$ cat src/rtl/aux_channel.sv
// DisplayPort AUX native request/reply engine: Manchester-II TX framing, reply SYNC-END detect and decode.
// Optional DEFER retry behaviour is enabled by defining AUX_DEFER_RETRY_EN.
module aux_channel #(
    parameter int HALFBIT  = 50,
    parameter int TIMEOUT  = 40000,
    parameter int PREAMBLE = 16
) (
    input  logic        clk,
    input  logic        rstn,
    input  logic [19:0] auxaddr,
    input  logic [7:0]  auxwdata,
    input  logic        auxwr,
    input  logic        auxreq,
    output logic        auxack,
    output logic        auxerr,
    output logic [7:0]  auxrdata,
    output logic        aux_tx,
    output logic        aux_oe,
    input  logic        aux_rx
);

    localparam int CW = $clog2(TIMEOUT + 8*HALFBIT + 4*PREAMBLE + 128);

    localparam logic [2:0] IDLE     = 3'd0;
    localparam logic [2:0] TX_SYNC  = 3'd1;
    localparam logic [2:0] TX_BYTES = 3'd2;
    localparam logic [2:0] TX_STOP  = 3'd3;
    localparam logic [2:0] RX_WAIT  = 3'd4;
    localparam logic [2:0] RX_BYTES = 3'd5;
    localparam logic [2:0] HOLD     = 3'd6;
`ifdef AUX_DEFER_RETRY_EN
    localparam logic [2:0] DEFER_WAIT = 3'd7;
`endif

    localparam logic [CW-1:0] HB_LAST    = CW'(HALFBIT - 1);
    localparam logic [CW-1:0] PRE_HALVES = CW'(2*PREAMBLE);
    localparam logic [CW-1:0] SYNC_LAST  = CW'(2*PREAMBLE + 7);
    localparam logic [CW-1:0] RD_LAST    = CW'(63);
    localparam logic [CW-1:0] WR_LAST    = CW'(79);
    localparam logic [CW-1:0] STOP_LAST  = CW'(7);
    localparam logic [CW-1:0] TO_LAST    = CW'(TIMEOUT - 1);
    localparam logic [CW-1:0] RUN_MIN    = CW'(3*HALFBIT);
    localparam logic [CW-1:0] SAMPLE_PT  = CW'(HALFBIT/2);
    localparam logic [CW-1:0] MID_PT     = CW'(HALFBIT);
    localparam logic [CW-1:0] WIN_HI     = CW'(HALFBIT + HALFBIT/2);
    localparam logic [CW-1:0] BIT_LAST   = CW'(2*HALFBIT - 1);

    logic [2:0]    state;
    logic [CW-1:0] hcnt, hidx, tcnt, pcnt, run_cnt;
    logic [CW-1:0] last_half, sync_off, cur_run, pcnt_next;
    logic [3:0]    bit_cnt;
    logic [19:0]   req_addr;
    logic [7:0]    req_data;
    logic          req_wr;
    logic [39:0]   tx_shift, frame;
    logic [7:0]    rx_shift, rx_byte;
    logic          rx_prev, armed, rx_edge, sync_hit, sample_now, realign;
`ifdef AUX_DEFER_RETRY_EN
    logic [2:0]    retry_cnt;
`endif

    assign frame = {(req_wr ? 4'b1000 : 4'b1001), req_addr, 8'h00, req_data};

    // Line drive is decoded from the half-bit index so the frame layout is visible in one place.
    always_comb begin
        aux_oe    = 1'b0;
        aux_tx    = 1'b0;
        last_half = STOP_LAST;
        sync_off  = hidx - PRE_HALVES;
        case (state)
            TX_SYNC: begin
                aux_oe    = 1'b1;
                last_half = SYNC_LAST;
                aux_tx    = (hidx < PRE_HALVES) ? hidx[0] : (sync_off < CW'(4));
            end
            TX_BYTES: begin
                aux_oe    = 1'b1;
                last_half = req_wr ? WR_LAST : RD_LAST;
                aux_tx    = tx_shift[39] ^ hidx[0];
            end
            TX_STOP: begin
                aux_oe = 1'b1;
                aux_tx = (hidx < CW'(4));
            end
            default: ;
        endcase
    end

    assign rx_edge    = (aux_rx != rx_prev);
    assign cur_run    = rx_edge ? CW'(1) : run_cnt + CW'(1);
    assign sync_hit   = armed && !aux_rx && (cur_run == RUN_MIN);
    assign sample_now = (pcnt == SAMPLE_PT);
    assign realign    = rx_edge && (pcnt > SAMPLE_PT) && (pcnt <= WIN_HI);
    assign rx_byte    = {rx_shift[6:0], aux_rx};
    // pcnt counts cycles within a reply bit; a mid-bit edge pins the phase back to HALFBIT.
    assign pcnt_next  = realign ? (MID_PT + CW'(1)) :
                        (pcnt == BIT_LAST) ? '0 : pcnt + CW'(1);

    always_ff @(posedge clk or negedge rstn) begin
        if (!rstn) begin
            state     <= IDLE;
            auxack    <= 1'b0;
            auxerr    <= 1'b0;
            auxrdata  <= '0;
            hcnt      <= '0;
            hidx      <= '0;
            tcnt      <= '0;
            pcnt      <= '0;
            run_cnt   <= '0;
            bit_cnt   <= '0;
            req_addr  <= '0;
            req_data  <= '0;
            req_wr    <= 1'b0;
            tx_shift  <= '0;
            rx_shift  <= '0;
            rx_prev   <= 1'b0;
            armed     <= 1'b0;
`ifdef AUX_DEFER_RETRY_EN
            retry_cnt <= '0;
`endif
        end else begin
            auxack  <= 1'b0;
            rx_prev <= aux_rx;
            case (state)
                IDLE: begin
                    if (auxreq) begin
                        req_addr <= auxaddr;
                        req_data <= auxwdata;
                        req_wr   <= auxwr;
                        hcnt     <= '0;
                        hidx     <= '0;
                        state    <= TX_SYNC;
`ifdef AUX_DEFER_RETRY_EN
                        retry_cnt <= '0;
`endif
                    end
                end
                TX_SYNC, TX_BYTES, TX_STOP: begin
                    if (hcnt == HB_LAST) begin
                        hcnt <= '0;
                        if (hidx == last_half) begin
                            hidx <= '0;
                            if (state == TX_SYNC) begin
                                state    <= TX_BYTES;
                                tx_shift <= frame;
                            end else if (state == TX_BYTES) begin
                                state <= TX_STOP;
                            end else begin
                                state   <= RX_WAIT;
                                tcnt    <= '0;
                                run_cnt <= '0;
                                armed   <= 1'b0;
                            end
                        end else begin
                            hidx <= hidx + CW'(1);
                            if (state == TX_BYTES && hidx[0])
                                tx_shift <= {tx_shift[38:0], 1'b0};
                        end
                    end else begin
                        hcnt <= hcnt + CW'(1);
                    end
                end
                RX_WAIT: begin
                    tcnt    <= tcnt + CW'(1);
                    run_cnt <= cur_run;
                    if (rx_edge)
                        armed <= !aux_rx && (run_cnt >= RUN_MIN);
                    if (tcnt == TO_LAST) begin
                        auxack <= 1'b1;
                        auxerr <= 1'b1;
                        state  <= HOLD;
                    end else if (sync_hit) begin
                        state   <= RX_BYTES;
                        pcnt    <= MID_PT;
                        bit_cnt <= '0;
                    end
                end
                RX_BYTES: begin
                    pcnt <= pcnt_next;
                    if (sample_now) begin
                        rx_shift <= rx_byte;
                        bit_cnt  <= bit_cnt + 4'd1;
                        if (bit_cnt == 4'd7) begin
                            case (rx_byte[7:4])
                                4'b0000: begin
                                    if (req_wr) begin
                                        auxack <= 1'b1;
                                        auxerr <= 1'b0;
                                        state  <= HOLD;
                                    end
                                end
`ifdef AUX_DEFER_RETRY_EN
                                4'b0010: begin
                                    if (retry_cnt == 3'd7) begin
                                        auxack <= 1'b1;
                                        auxerr <= 1'b1;
                                        state  <= HOLD;
                                    end else begin
                                        retry_cnt <= retry_cnt + 3'd1;
                                        tcnt      <= '0;
                                        state     <= DEFER_WAIT;
                                    end
                                end
`endif
                                default: begin
                                    auxack <= 1'b1;
                                    auxerr <= 1'b1;
                                    state  <= HOLD;
                                end
                            endcase
                        end else if (bit_cnt == 4'd15) begin
                            auxrdata <= rx_byte;
                            auxack   <= 1'b1;
                            auxerr   <= 1'b0;
                            state    <= HOLD;
                        end
                    end
                end
`ifdef AUX_DEFER_RETRY_EN
                DEFER_WAIT: begin
                    tcnt <= tcnt + CW'(1);
                    if (tcnt == TO_LAST) begin
                        hcnt  <= '0;
                        hidx  <= '0;
                        state <= TX_SYNC;
                    end
                end
`endif
                HOLD: begin
                    if (!auxreq)
                        state <= IDLE;
                end
                default: state <= IDLE;
            endcase
        end
    end

endmodule

$ cat config.mk
export PLATFORM = ihp-sg13g2
export DESIGN_NAME = aux_channel
export DESIGN_NICKNAME = d
export VERILOG_FILES = /design/src/rtl/aux_channel.sv
export SDC_FILE = /design/constraint.sdc
export NUM_CORES = 1
export LEC_CHECK = 0
export BUFFER_PORTS_ARGS = -buffer_cell sg13g2_buf_2
export CAP_MARGIN = 10
export CORE_MARGIN = 24
export CORE_UTILIZATION = 38
export DETAILED_ROUTE_END_ITERATION = 16
export REMOVE_ABC_BUFFERS = 1
export SYNTH_ARGS = -nofsm -noshare
export SYNTH_HDL_FRONTEND = slang
export SYNTH_SLANG_ARGS = --single-unit
export TNS_END_PERCENT = 10
$ cat constraint.sdc
create_clock -name clk -period 2.22 [get_ports clk]
set_input_delay 0.333 -clock clk [delete_from_list [all_inputs] [get_ports clk]]
set_output_delay 0.333 -clock clk [all_outputs]
set_load 0.02 [all_outputs]
* Yosys cells after proc, flatten, opt, wreduce, memory -nomap -nowiden *
Cells that the tools add are included.

word-level totals
  register bits = 175
  word-level logic and storage cells = 153

cells by class
  add/sub/neg operators = 7
  magnitude comparators = 6
  equal/unequal tests = 30
  mux-type cells = 65
  bitwise gates (word level) = 2
  reduce and logical (&&, ||, !) cells = 26

operators with widths
  operator               number
  $mux 16                13
  $pmux 16 s2            5
  $mux 40                3
  $add 16x1->16 const B  5
  $mux 3                 13
  $lt 16x3->1 const B    2
  $mux 1                 20
  $ne 2x2->1 const B     9
  $eq 16x16->1           1
  $eq 16x16->1 const B   1
  $eq 16x5->1 const B    1
  $eq 16x6->1 const B    1
  $eq 16x7->1 const B    1
  $eq 16x8->1 const B    1
  $ge 16x8->1 const B    1
  $gt 16x5->1 const B    1
  $le 16x7->1 const B    1
  $lt 16x6->1 const B    1
  $sub 16x6->16 const B  1
  $pmux 3 s5             1
  $pmux 7 s2             1
  $mux 4                 3
  $reduce_and 4->1       3
  $reduce_and 5->1       2
  other kinds (26)       45

* Depth between registers and ports, before layout *
Gate-level depths: netlist of the first run.

  depth after elaboration = 7
  mapped depth = 11
  gate-level depth less buffers = 6

* Worst setup path before layout of the first run *
OpenSTA, ideal clock, no wires.

  kind = register to register
  from = register hidx[0]
  to = register tx_shift[36]
  library setup time = 0.122 ns
  arrival = 1.390 ns
  path slack = 0.708 ns
  cell stages (with the launch flop) = 12
  buffers on the path = 5
  clock period less this slack = 1.512 ns
  cells stage by stage = dfrbpq_1 -> buf_8 -> and3_1 -> buf_2 -> nand4_1 -> a21oi_2 -> and2_1 -> buf_2 -> buf_8 -> buf_4 -> mux2_1 -> mux2_1

on the way
  cells in the longest elaborated chain, start to end = 3
  elaborated cells between the ends (all ways) = 6
  those cells by class = eq/ne (2); mux (1); reduce/logical (3)

ends and longest elaborated chain
  item                                                       line      source
  start: declaration                                         49        logic [CW-1:0] hcnt, hidx, tcnt, pcnt, run_cnt;
  start signal: assignment                                   155       hidx <= hidx + CW'(1);
  $eq 16x16->1 or $logic_and 1x1->1 (tied branches)          141, 156
  $ne 2x1->1 (no line) or $reduce_bool 2->1 (tied branches)  --
  $reduce_and 4->1 (no line)                                 --
  end signal: assignment                                     145       tx_shift <= frame;
  end signal: assignment                                     157       tx_shift <= {tx_shift[38:0], 1'b0};
  end: declaration                                           55        logic [39:0] tx_shift, frame;

Several ways; a longest one is shown, not always the timed one.
A chain may end at the register's enable or synchronous reset.

* Worst setup path in the final report of the first run *
  from = register run_cnt[3]
  to = register pcnt[8]

on the way
  cells in the longest elaborated chain, start to end = 6

ends and longest elaborated chain
  item                        line  source
  start: declaration          49
  start signal: assignment    165   run_cnt <= cur_run;
  $add 16x1->16               90    assign cur_run = rx_edge ? CW'(1) : run_cnt + CW'(1);
  $mux 16                     90
  $eq 16x8->1                 91    assign sync_hit = armed && !aux_rx && (cur_run == RUN_MIN);
  $logic_and 1x1->1           91
  $ne 2x2->1 (no line)        --
  $reduce_and 3->1 (no line)  --
  end signal: assignment      179   pcnt <= pcnt_next;
  end: declaration            49

No other way between the ends.

==> summary.txt, run 1 <==
STA
  • Hold violation total from the final report: 0
  • Highest clock rate: 532 MHz
  • Slew at the pin closest to its max-slew limit: 540 ps
  • Final period utilization: 84.7%
  • Clk_skew: 18.5 ps
  • Number of setup violations in the final report: 0
  • Final hold slack: 147 ps
  • Max transition margin: between 70% and 80%
  • RSZ-0062 raised after global routing: no
  • Final critical-path required period: 1880 ps
  • Max-slew violations: 0
  • Setup slack after layout: 340 ps
  • Pins over their fanout limit: 1

Place
  • Detailed-placement wirelength estimate: 21100 um
  • Number of I/O port buffers: 44
  • Pre-CTS setup slack: a little under 400 ps
  • Final weighted congestion in routability-driven placement: between 0.4 and 0.5

Worst setup path
  • Worst reg-to-reg setup slack: 340 ps
  • Endpoint class of the critical path: flop
  • Data arrival, critical path: 2100 ps
  • Crit path launch type: flop
  • Worst endpoint required time: between 2000 and 2500 ps
  • Max Fanout on Critical Path: 8
  • Worst reg2reg path startpoint: run_cnt[3]
  • Depth of the worst register-to-register path: 6
  • Reg-to-reg endpoint: pcnt[8]
  • Category of the most critical setup path: flop to flop

Synthesis
  • Library cell with the largest summed area after synthesis: dfrbpq_1
  • Yosys cell types: 36
  • Number of standard cells after synthesis: 958
  • Mean post-synth cell area: 17.6 sq um
  • Number of storage elements in the synthesis netlist: roughly 180
  • Number of warning messages in the yosys log: 1
  • Commonest cells in the netlist: 175 x dfrbpq_1, 102 x mux2_1, 84 x nor2_1
  • Sequential element share of the synthesized area: between 50% and 60%
  • Cell with the most instances after synthesis: dfrbpq_1
  • Most used DFF post-synth: dfrbpq_1
  • Share of Yosys cell area claimed by the top area cell type: 50.9%
  • Cell types occupying the most area after synthesis: dfrbpq_1 51%, mux2_1 11%, o21ai_1 4.1%, nor2_1 3.6%, nand2_1 2.6%
  • Cell Area, Synth: between 0.015 and 0.02 sq mm

Floorplan
  • Die Width: 259 um
  • Placeable core region: 0.0437 sq mm
  • Cell Rows: 55
  • Num tapcells: 0
  • Floorplan die area: 0.0668 sq mm
  • Die height: 259 um
  • Initial core utilization: 38.5%
  • Number of ports placed on the die boundary: 45

Outcome
  • Violations in the final reports: max-fanout violations
  • Outcome: complete, but fails checks

Clock network
  • Max Buffers Root-to-Sink: 3
  • Hold-fix buffer count after cts: 0
  • Total of cells resized after clock tree synthesis: 0
  • Clock edge transition at the registers on the reported setup and hold paths: 30 ps
  • Clock root buffer master: buf_8
  • Post-CTS Setup Inserts: 0
  • H-tree levels: 5
  • Worst-Skew Late Latency: 380 ps
  • TritonCTS clock tree: built
  • Number of buffers added by the clock tree synthesis step: 49
  • Clock sinks: 175

Detailed routing
  • Antenna viol nets, final: 0
  • Routed wl Metal3: 12600 um
  • WL Metal2: 14900 um
  • Initial DRC count: 353
  • Detailed-route wire length per cell: around 26 um
  • Count of TritonRoute iterations in the first routing pass: 4
  • Ratio of routed vias to standard cells: 6.49
  • DRC violations left: 0
  • Uppermost routed layer: Metal4
  • Metal4 wirelength from detailed routing: between 600 and 700 um
  • Drt total wl: 28100 um
  • Vias post-DR: between 6000 and 7000

Final layout
  • Fin nets: between 1000 and 1500
  • Register area: approximately 0.0086 sq mm
  • Fill cell count: 2569
  • Area Growth Syn to Fin: 10.7%
  • N_diodes: 0
  • Fraction of final layout cells with drive strength greater than 1: 10.7%
  • Area of the multi-input gates: between 0.007 and 0.008 sq mm

Worst hold path
  • Classification of the worst-slack hold path: primary input to flop
  • Worst min-delay path startpoint: auxwdata[2]
  • Hold Path Stages: 2
  • End point of the worst hold path: req_data[2]

Pwr
  • Power share of the clock group: between 40% and 50%
  • Internal power: 6630 uW
  • VDD IR max: 4120 uV
  • Static leakage power: 1.68 uW
  • Power share of the combinational group: 3.3%
  • P_sw: ~1300 uW
  • Switching share of power: 15.9%
  • Power Dens Cells: 423 mW/mm^2
  • Sequential fraction of design power: 56.3%

Global route
  • Vias in the first global route: between 7000 and 8000
  • Number of antenna violations at the first check in global routing: 0
  • Overall Global Routing Usage: 5.65%
  • Wire length of the first global-routing pass: 45600 um
  • Total gr overflow: 0
  • Maximum number of pins on one net before global-route repair: 17

Job
  • Max-capacitance violation count: 0
## layout make-up
cell class | count | area share [%]
clock buffers | 49 | 8.07
flip-flops and latches | 175 | 46.0
clock inverters | 15 | 0.438
repair buffers | 128 | 5.69
inverters | 61 | 1.78
multi-input cells | 642 | 38.0
## layout by cell type, fill, tap and decap left out, drive strengths merged
master / count
buf: 177
dfrbpq: 175
mux2: 102
nor2: 85
o21ai: 77
inv: 76
nand2: 61
nand3: 46
a21oi: 39
nor3: 30
nand4: 28
nor4: 23
xnor2: 19
a22oi: 17
and2: 16
nand2b: 16
xor2: 16
a21o: 13
and4: 10
nor2b: 9
or4: 7
a221oi: 6
or2: 6
or3: 6
and3: 5
nand3b: 5
## state kept, by name, indices dropped and copies added (netlist names)
signal,cells
armed,1
auxack,1
auxerr,1
auxrdata,8
bit_cnt,4
hcnt,16
hidx,16
pcnt,16
req_addr,20
req_data,8
req_wr,1
run_cnt,16
rx_prev,1
rx_shift,7
state,3
tcnt,16
tx_shift,40
## cell families (layout without fill, tap and decap cells)
group	Yosys count	count (layout)	synth area share, %
multiplexers	102	102	11.0
XOR/XNOR	35	35	3.02
flip-flops	175	175	50.9
buffers and inverters	141	253	6.99
AND/OR/NAND/NOR	353	353	19.2
AO/OA/AOI/OAI	152	152	8.94
## worst max-delay path, stage by stage, from the launching register on
cell	delay (ps)
dfrbpq_1	240
nand4_1	340
nor4_2	340
nand3_1	140
a221oi_1	230
o21ai_1	300
o21ai_1	150
## power by group through the flow
stage / logic (uW) / clock network [uW] / registers [uW]
finish: 264 / 3190 / 4440
floorplan: 145 / 0 / 4460
global route: 299 / 3370 / 4450
detailed placement: 262 / 0 / 4470
global placement: 258 / 0 / 4470
CTS: 265 / 3230 / 4440
## how the worst max path moves through the flow
stage          startpoint           end  slack (ps)  cells past startpoint
3_5_place_dp   run_cnt[3]       pcnt[8]         390                      6
3_3_place_gp     hidx[11]  tx_shift[28]         470                      8
5_1_grt        run_cnt[3]       pcnt[6]         210                      6
2_1_floorplan    state[1]       hidx[5]        -990                      5
4_1_cts        run_cnt[3]       pcnt[8]         370                      6
6_report       run_cnt[3]       pcnt[8]         340                      6
## layer usage
| layer | track usage, % | vias to the layer above |
|---|---|---|
| Metal1 | - | 3667 |
| Metal2 | 13.9 | 3150 |
| Metal3 | 9.18 | 131 |
| Metal4 | 0.0196 | 0 |
| Metal5 | 0 | - |
## per-stage QoR
stage               TNS, ps  instances  total power (uW)  utilization [%]  area (sq um)
floorplan            -41700        878              4600                -         16000
global placement          0       1006              4730             39.0         17100
detailed placement        0       1006              4740             39.0         17100
CTS                       0       1070              7930             42.7         18600
global route              0       1070              8120             42.7         18600
finish                    0       1070              7890             42.7         18600
(Power assumes the default switching activity.)
==> run 2: changes to the inputs <==
--- a/config.mk
+++ b/config.mk
@@ -5,6 +5,7 @@
 export SDC_FILE = /design/constraint.sdc
 export NUM_CORES = 1
 export LEC_CHECK = 0
+export ABC_AREA = 1
 export BUFFER_PORTS_ARGS = -buffer_cell sg13g2_buf_2
 export CAP_MARGIN = 10
 export CORE_MARGIN = 24
==> constraint.sdc (replaced) <==
create_clock -name clk -period 1.88 [get_ports clk]
set_input_delay 0.282 -clock clk [delete_from_list [all_inputs] [get_ports clk]]
set_output_delay 0.282 -clock clk [all_outputs]
set_load 0.02 [all_outputs]
==> run 2 against run 1 <==
Net effect:
- the flow finishes with violations (max-fanout violations, negative setup slack)
- wire length fell by 4.6%
- global-route usage fell by 0.085 points
- non-clock buffer count rose by 65
- final cell count rose by 17%
==> summary.txt, run 2 <==
Clock network
  • Clock root buffer master: buf_8
  • Number of buffers added by the clock tree synthesis step: just under 50
  • Clock sinks: 175
  • Clock edge transition at the registers on the reported setup and hold paths: 30 ps
  • Worst-Skew Late Latency: about 370 ps
  • H-tree levels: 5
  • TritonCTS clock tree: built
  • Max Buffers Root-to-Sink: 3

Floorplan
  • Number of ports placed on the die boundary: 45
  • Die height: roughly 250 um
  • Num tapcells: 0
  • Placeable core region: 0.0409 sq mm
  • Initial core utilization: 38.8%
  • Die Width: about 250 um
  • Floorplan die area: 0.0636 sq mm
  • Cell Rows: 53

Final layout
  • Commonest non-fill, non-tap cells in the layout: 172 x dfrbpq_1, 168 x nand2_1, 145 x inv_1
  • Register area: 0.00858 sq mm
  • Area of the multi-input gates: around 0.0062 sq mm
  • Area Growth Syn to Fin: 18.3%
  • Post-route standard cell area excluding fillers: 0.0187 sq mm
  • Register bank with the most flops: tx_shift
  • Utilization after layout: 45.9%
  • Largest registers ranked by flip-flop count: tx_shift (40), req_addr (20)
  • Fraction of final layout cells with drive strength greater than 1: 12.6%
  • Fill cell count: 2421
  • Fin nets: 1270
  • N_diodes: 0
  • Most frequent standard cell in the layout excluding fill and tap cells: dfrbpq_1
  • Max reg flops: 40

Detailed routing
  • Detailed-route wire length per cell: 21.4 um
  • Count of TritonRoute iterations in the first routing pass: 4
  • Routed wl Metal3: ~12000 um
  • DRC violations left: 0
  • Initial DRC count: between 200 and 300
  • Antenna viol nets, final: 0
  • WL Metal2: between 10000 and 15000 um
  • Vias post-DR: 7247
  • Drt total wl: 26800 um
  • Metal4 wirelength from detailed routing: 864 um
  • Ratio of routed vias to standard cells: ~5.8

Global route
  • Total gr overflow: 0
  • Overall Global Routing Usage: 5.57%
  • Vias in the first global route: 7381
  • Number of antenna violations at the first check in global routing: 0
  • Maximum number of pins on one net before global-route repair: 17
  • Wire length of the first global-routing pass: 43800 um

Synthesis
  • Commonest cells in the netlist: 175 x dfrbpq_1, 174 x nand2_1, 131 x inv_1
  • Share of Yosys cell area claimed by the top area cell type: a little over half
  • Cell Area, Synth: 0.0158 sq mm
  • Most used DFF post-synth: dfrbpq_1
  • Cell types occupying the most area after synthesis: dfrbpq_1 54%, nand2_1 8.0%, o21ai_1 7.3%, inv_1 4.5%, nor2_1 4.4%
  • Number of storage elements in the synthesis netlist: approximately 180
  • Library cell with the largest summed area after synthesis: dfrbpq_1
  • Number of standard cells after synthesis: 1036
  • Yosys cell types: 31
  • Sequential element share of the synthesized area: 54.1%
  • Number of warning messages in the yosys log: 1
  • Mean post-synth cell area: 15.3 sq um
  • Cell with the most instances after synthesis: dfrbpq_1

Worst setup path
  • Delay of the slowest cell on the worst path: 190 ps
  • Cell type of the slowest stage on the worst timing path: dfrbpq_2
  • Max Fanout on Critical Path: 4
  • CP Cell Sequence: nand2_2 -> nor3_2 -> nand4_1 -> nor3_2 -> nand4_1 -> buf_2 -> nor3_2 -> inv_1 -> nand2_1 -> nand3_1 -> buf_1 -> nand4_1 -> buf_4 -> nand2_2 -> nand2_1 -> nand2_1
  • Data arrival, critical path: 2140 ps
  • Endpoint class of the critical path: flop
  • Category of the most critical setup path: flop to flop
  • Buffer and inverter count on the worst path: 4
  • Worst endpoint required time: 2120 ps
  • Cell class contributing the biggest share of worst-path delay: simple AND/OR/NAND/NOR gates
  • Crit path launch type: flop

Pwr
  • Power Dens Cells: 473 mW/mm^2
  • VDD IR max: between 20000 and 25000 uV
  • Static leakage power: 1.49 uW

STA
  • Final period utilization: 101%
  • Max-slew violations: 0
  • Final critical-path required period: 1900 ps
  • Pins over their fanout limit: 1
  • Number of setup violations in the final report: 3
  • Final-layout setup total negative slack: -32.5 ps
  • RSZ-0062 raised after global routing: yes
  • Highest clock rate: roughly 530 MHz
  • Final hold slack: 100 ps
  • Slew at the pin closest to its max-slew limit: 418 ps
  • Setup slack after layout: -21.2 ps
  • Clk_skew: 7.14 ps
  • Max transition margin: 83.3%
  • Hold violation total from the final report: 0

Place
  • Final weighted congestion in routability-driven placement: about 0.48
  • Number of I/O port buffers: between 40 and 50
  • Detailed-placement wirelength estimate: 19800 um
  • Placed standard-cell area: 0.0169 sq mm

Outcome
  • Violations in the final reports: max-fanout violations, negative setup slack
  • Outcome: complete, but fails checks

Worst hold path
  • Classification of the worst-slack hold path: primary input to flop

Job
  • Max-capacitance violation count: 0
[run 2: cell types whose count changed in the layout (fill, tap and decap cells not counted), moves of 13 or more]
cell | before | now
nand2_1 | 60 | 168
mux2_1 | 102 | 28
inv_1 | 76 | 145
buf_1 | 74 | 124
o21ai_1 | 77 | 127
nand2b_1 | 16 | 35
nand3_1 | 46 | 64
nor3_1 | 28 | 45
xnor2_1 | 19 | 5
xor2_1 | 16 | 2
a22oi_1 | 17 | 4
and2_1 | 16 | 3
nand2_2 | 1 | 14
nor2_2 | 1 | 14
[run 2: logic make-up after synthesis]
family                    after synthesis  synth area share [%]
xor gates and xnor gates                7                 0.641
DFF                                   175                  54.1
buffers and inverters                 177                  7.09
and+or+nand+nor                       481                  25.2
muxes                                  28                  3.21
AOI/OAI and AO/OA                     168                  9.72
[run 2: worst paths after layout]
kind,slack [ps],cells past startpoint,startpoint,endpoint
setup / recovery,-20,16,run_cnt[0],bit_cnt[0]
hold / removal,100,2,auxaddr[8],req_addr[8]
setup reg to reg,-20,16,run_cnt[0],bit_cnt[0]
hold reg to reg,290,2,auxrdata[4],auxrdata[4]
max in group asynchronous,1080,4,rstn,run_cnt[0]
min in group asynchronous,350,2,rstn,tx_shift[19]
[run 2: repair_timing]
| action | 4_1_cts | 5_1_grt |
|---|---|---|
| setup endpoints to repair | 1 | 64 |
| setup buffers | 1 | 12 |
| hold endpoints to repair | 1 | 0 |
| gates resized for setup | 0 | 33 |
| hold buffers | 1 | 0 |
| gates cloned | 0 | 0 |
| pin swaps | 0 | 13 |
[run 2: power by group]
part	total [uW]	switching [uW]	internal [uW]
clock	3760	1210	2550
combinational	144	94.3	49.2
sequential	4970	6.20	4960
[run 2: cell type report]
| type | count | share of cell area [%] |
|---|---|---|
| inverters | 134 | 3.93 |
| repair buffers | 193 | 8.61 |
| multi-input cells | 684 | 33.2 |
| clock buffers | 49 | 8.02 |
| clock inverters | 15 | 0.436 |
| flip-flops and latches | 175 | 45.8 |
[run 2: layer usage]
layer	vias up	global-route usage [%]	part of all wire, %
Metal1	3949	-	-
Metal2	3166	13.3	52
Metal3	132	9.25	45
Metal5	-	0	0
Metal4	0	0.141	3.2
[run 2: worst register-to-register path, stage delays in order (launching register included)]
cell and delay [ps]:
dfrbpq_2 190, nand2_2 60, nor3_2 130, nand4_1 180, nor3_2 140, nand4_1 140
buf_2 120, nor3_2 160, inv_1 70, nand2_1 40, nand3_1 130, buf_1 100
nand4_1 40, buf_4 110, nand2_2 70, nand2_1 40, nand2_1 50
[run 2: stage by stage]
stage	std cells	worst slack [ps]	total power [uW]
final	1250	-21.2	8860
after global routing	1250	-163	9090
after CTS	1238	39.1	8910
after detailed placement	1172	12.5	5150
after global placement	1172	91.1	5150
after floorplan	993	-933	5040
==> run 3: changes to the inputs <==
--- a/config.mk
+++ b/config.mk
@@ -5,12 +5,12 @@
 export SDC_FILE = /design/constraint.sdc
 export NUM_CORES = 1
 export LEC_CHECK = 0
-export ABC_AREA = 1
 export BUFFER_PORTS_ARGS = -buffer_cell sg13g2_buf_2
 export CAP_MARGIN = 10
 export CORE_MARGIN = 24
 export CORE_UTILIZATION = 38
 export DETAILED_ROUTE_END_ITERATION = 16
+export GPL_ROUTABILITY_DRIVEN = 1
 export REMOVE_ABC_BUFFERS = 1
 export SYNTH_ARGS = -nofsm -noshare
 export SYNTH_HDL_FRONTEND = slang
==> run 3 against run 2 <==
Net effect:
- the run ends with max-fanout violations unresolved
- worst hold slack got worse by 5.3 ps
- via count shrank 5.3%
- combinational power rose by 120%
- clock power about the same
- critical path depth fell by 7
- count of clock-buffer cells in the layout unchanged
- critical endpoint is now tcnt[13]
- largest power group unchanged
==> summary.txt, run 3 (same netlist as run 1, synthesis figures left out) <==
STA
  • Final period utilization: between 80% and 90%
  • Number of setup violations in the final report: 0
  • Pins over their fanout limit: 1
  • RSZ-0062 raised after global routing: no
  • Final critical-path required period: between 1500 and 2000 ps
  • Final-layout setup total negative slack: 0 ps
  • Slew at the pin closest to its max-slew limit: 358 ps
  • Max transition margin: 85.7%
  • Hold violation total from the final report: 0
  • Clk_skew: about 18 ps
  • Max-slew violations: 0
  • Highest clock rate: approximately 600 MHz

Outcome
  • Outcome: complete, but fails checks
  • Violations in the final reports: max-fanout violations

Clock network
  • TritonCTS clock tree: built
  • Clock root buffer master: buf_8
  • Post-CTS Setup Inserts: 0
  • Clock edge transition at the registers on the reported setup and hold paths: 30 ps
  • Number of buffers added by the clock tree synthesis step: 49
  • Clock sinks: 175
  • Hold-fix buffer count after cts: 0
  • Worst-Skew Late Latency: 380 ps
  • Total of cells resized after clock tree synthesis: 0
  • H-tree levels: 5
  • Max Buffers Root-to-Sink: 3

Floorplan
  • Placeable core region: approximately 0.044 sq mm
  • Cell Rows: 55
  • Die Width: 259 um
  • Initial core utilization: 38.5%
  • Num tapcells: 0
  • Number of ports placed on the die boundary: 45
  • Floorplan die area: 0.0668 sq mm
  • Die height: 259 um

Worst setup path
  • Data arrival, critical path: 1930 ps
  • Crit path launch type: flop
  • CP Cell Sequence: nor4_1 -> nand4_1 -> a21oi_2 -> buf_1 -> nand3_1 -> buf_1 -> buf_1 -> a21oi_1 -> a21oi_1
  • Category of the most critical setup path: flop to flop
  • Max Fanout on Critical Path: 8
  • Most numerous cell on the critical path: buf_1
  • Cell type of the slowest stage on the worst timing path: nor4_1
  • Worst endpoint required time: 2120 ps
  • Delay of the slowest cell on the worst path: 250 ps
  • Endpoint class of the critical path: flop

Detailed routing
  • Drt total wl: 27200 um
  • Initial DRC count: 388
  • Detailed-route wire length per cell: roughly 25 um
  • Antenna viol nets, final: 0
  • Ratio of routed vias to standard cells: 6.36
  • Routed wl Metal3: 12100 um
  • Vias post-DR: 6866
  • DRC violations left: 0
  • Metal4 wirelength from detailed routing: 281 um
  • WL Metal2: between 10000 and 15000 um
  • Count of TritonRoute iterations in the first routing pass: 4

Final layout
  • Commonest non-fill, non-tap cells in the layout: 175 x dfrbpq_1, 102 x mux2_1, 84 x nor2_1
  • Register bank with the most flops: tx_shift
  • Area Growth Syn to Fin: 11.2%
  • Fin nets: 1100
  • Fill cell count: 2572
  • Post-route standard cell area excluding fillers: 0.0187 sq mm
  • N_diodes: 0
  • Fraction of final layout cells with drive strength greater than 1: 10.9%
  • Number of standard cells in the final layout excluding fillers: 1080
  • Most frequent standard cell in the layout excluding fill and tap cells: dfrbpq_1
  • Largest registers ranked by flip-flop count: tx_shift (40), req_addr (20)
  • Max reg flops: 40

Global route
  • Vias in the first global route: between 7000 and 8000
  • Number of antenna violations at the first check in global routing: 0
  • Maximum number of pins on one net before global-route repair: 17
  • Total gr overflow: 0
  • Wire length of the first global-routing pass: 44400 um
  • Overall Global Routing Usage: ~5.5%

Place
  • Number of I/O port buffers: 44
  • Placed Instances: about 1000
  • Final weighted congestion in routability-driven placement: 0.450
  • Placed standard-cell area: 0.0171 sq mm
  • Detailed-placement wirelength estimate: ~20000 um

Pwr
  • Static leakage power: 1.68 uW
  • Power Dens Cells: 496 mW/mm^2
  • Overall power consumption: 9290 uW
  • VDD IR max: 4990 uV

Job
  • Max-capacitance violation count: 0

Worst hold path
  • Classification of the worst-slack hold path: primary input to flop
## run 3: per-layer routing
metal	up-vias	global-route usage, %	share of wire, %
Metal5	-	0	0
Metal3	68	8.69	44
Metal2	3099	13.6	55
Metal4	0	0.0196	1.0
Metal1	3699	-	-
## run 3: where the power goes
| part | switching [uW] | internal (uW) |
|---|---|---|
| Combinational | 178 | 137 |
| Sequential | 90.5 | 5150 |
| Clock | 1190 | 2550 |
| Total | 1460 | 7830 |
## run 3: metrics by stage
step	hold WS (ps)	worst slack [ps]	utilization, %
after CTS	71.2	208	42.8
after global routing	36.6	16.5	42.8
final	94.8	189	42.8
after floorplan	262	-1330	-
after global placement	269	236	39.2
after detailed placement	277	202	39.2
## run 3: cell type report
class                           instances  area, sq um  area share (%)
Inverter                               61          332            1.77
Multi-Input combinational cell        642         7090            37.9
Sequential cell                       175         8570            45.8
Clock buffer                           49         1500            8.03
Clock inverter                         15         81.6           0.436
Timing Repair Buffer                  138         1140            6.09
## run 3: worst max-delay path: cells and delay by family, from the launching register on
| kind | cells | cell delay, ps |
|---|---|---|
| buffers and inverters | 3 | 460 |
| AOI/OAI and AO/OA | 3 | 330 |
| DFF | 1 | 210 |
| and+or+nand+nor | 3 | 550 |
## run 3: worst paths after layout
kind	startpoint	end	slack, ps	cells after the start
worst min register to register	tx_shift[11]	tx_shift[12]	280	2
worst max register to register	hidx[11]	tcnt[13]	190	9
worst max-delay path	hidx[11]	tcnt[13]	190	9
max in group asynchronous	rstn	rx_shift[0]	1100	4
min in group asynchronous	rstn	req_wr	200	1
worst min-delay path	aux_rx	rx_prev	90	1
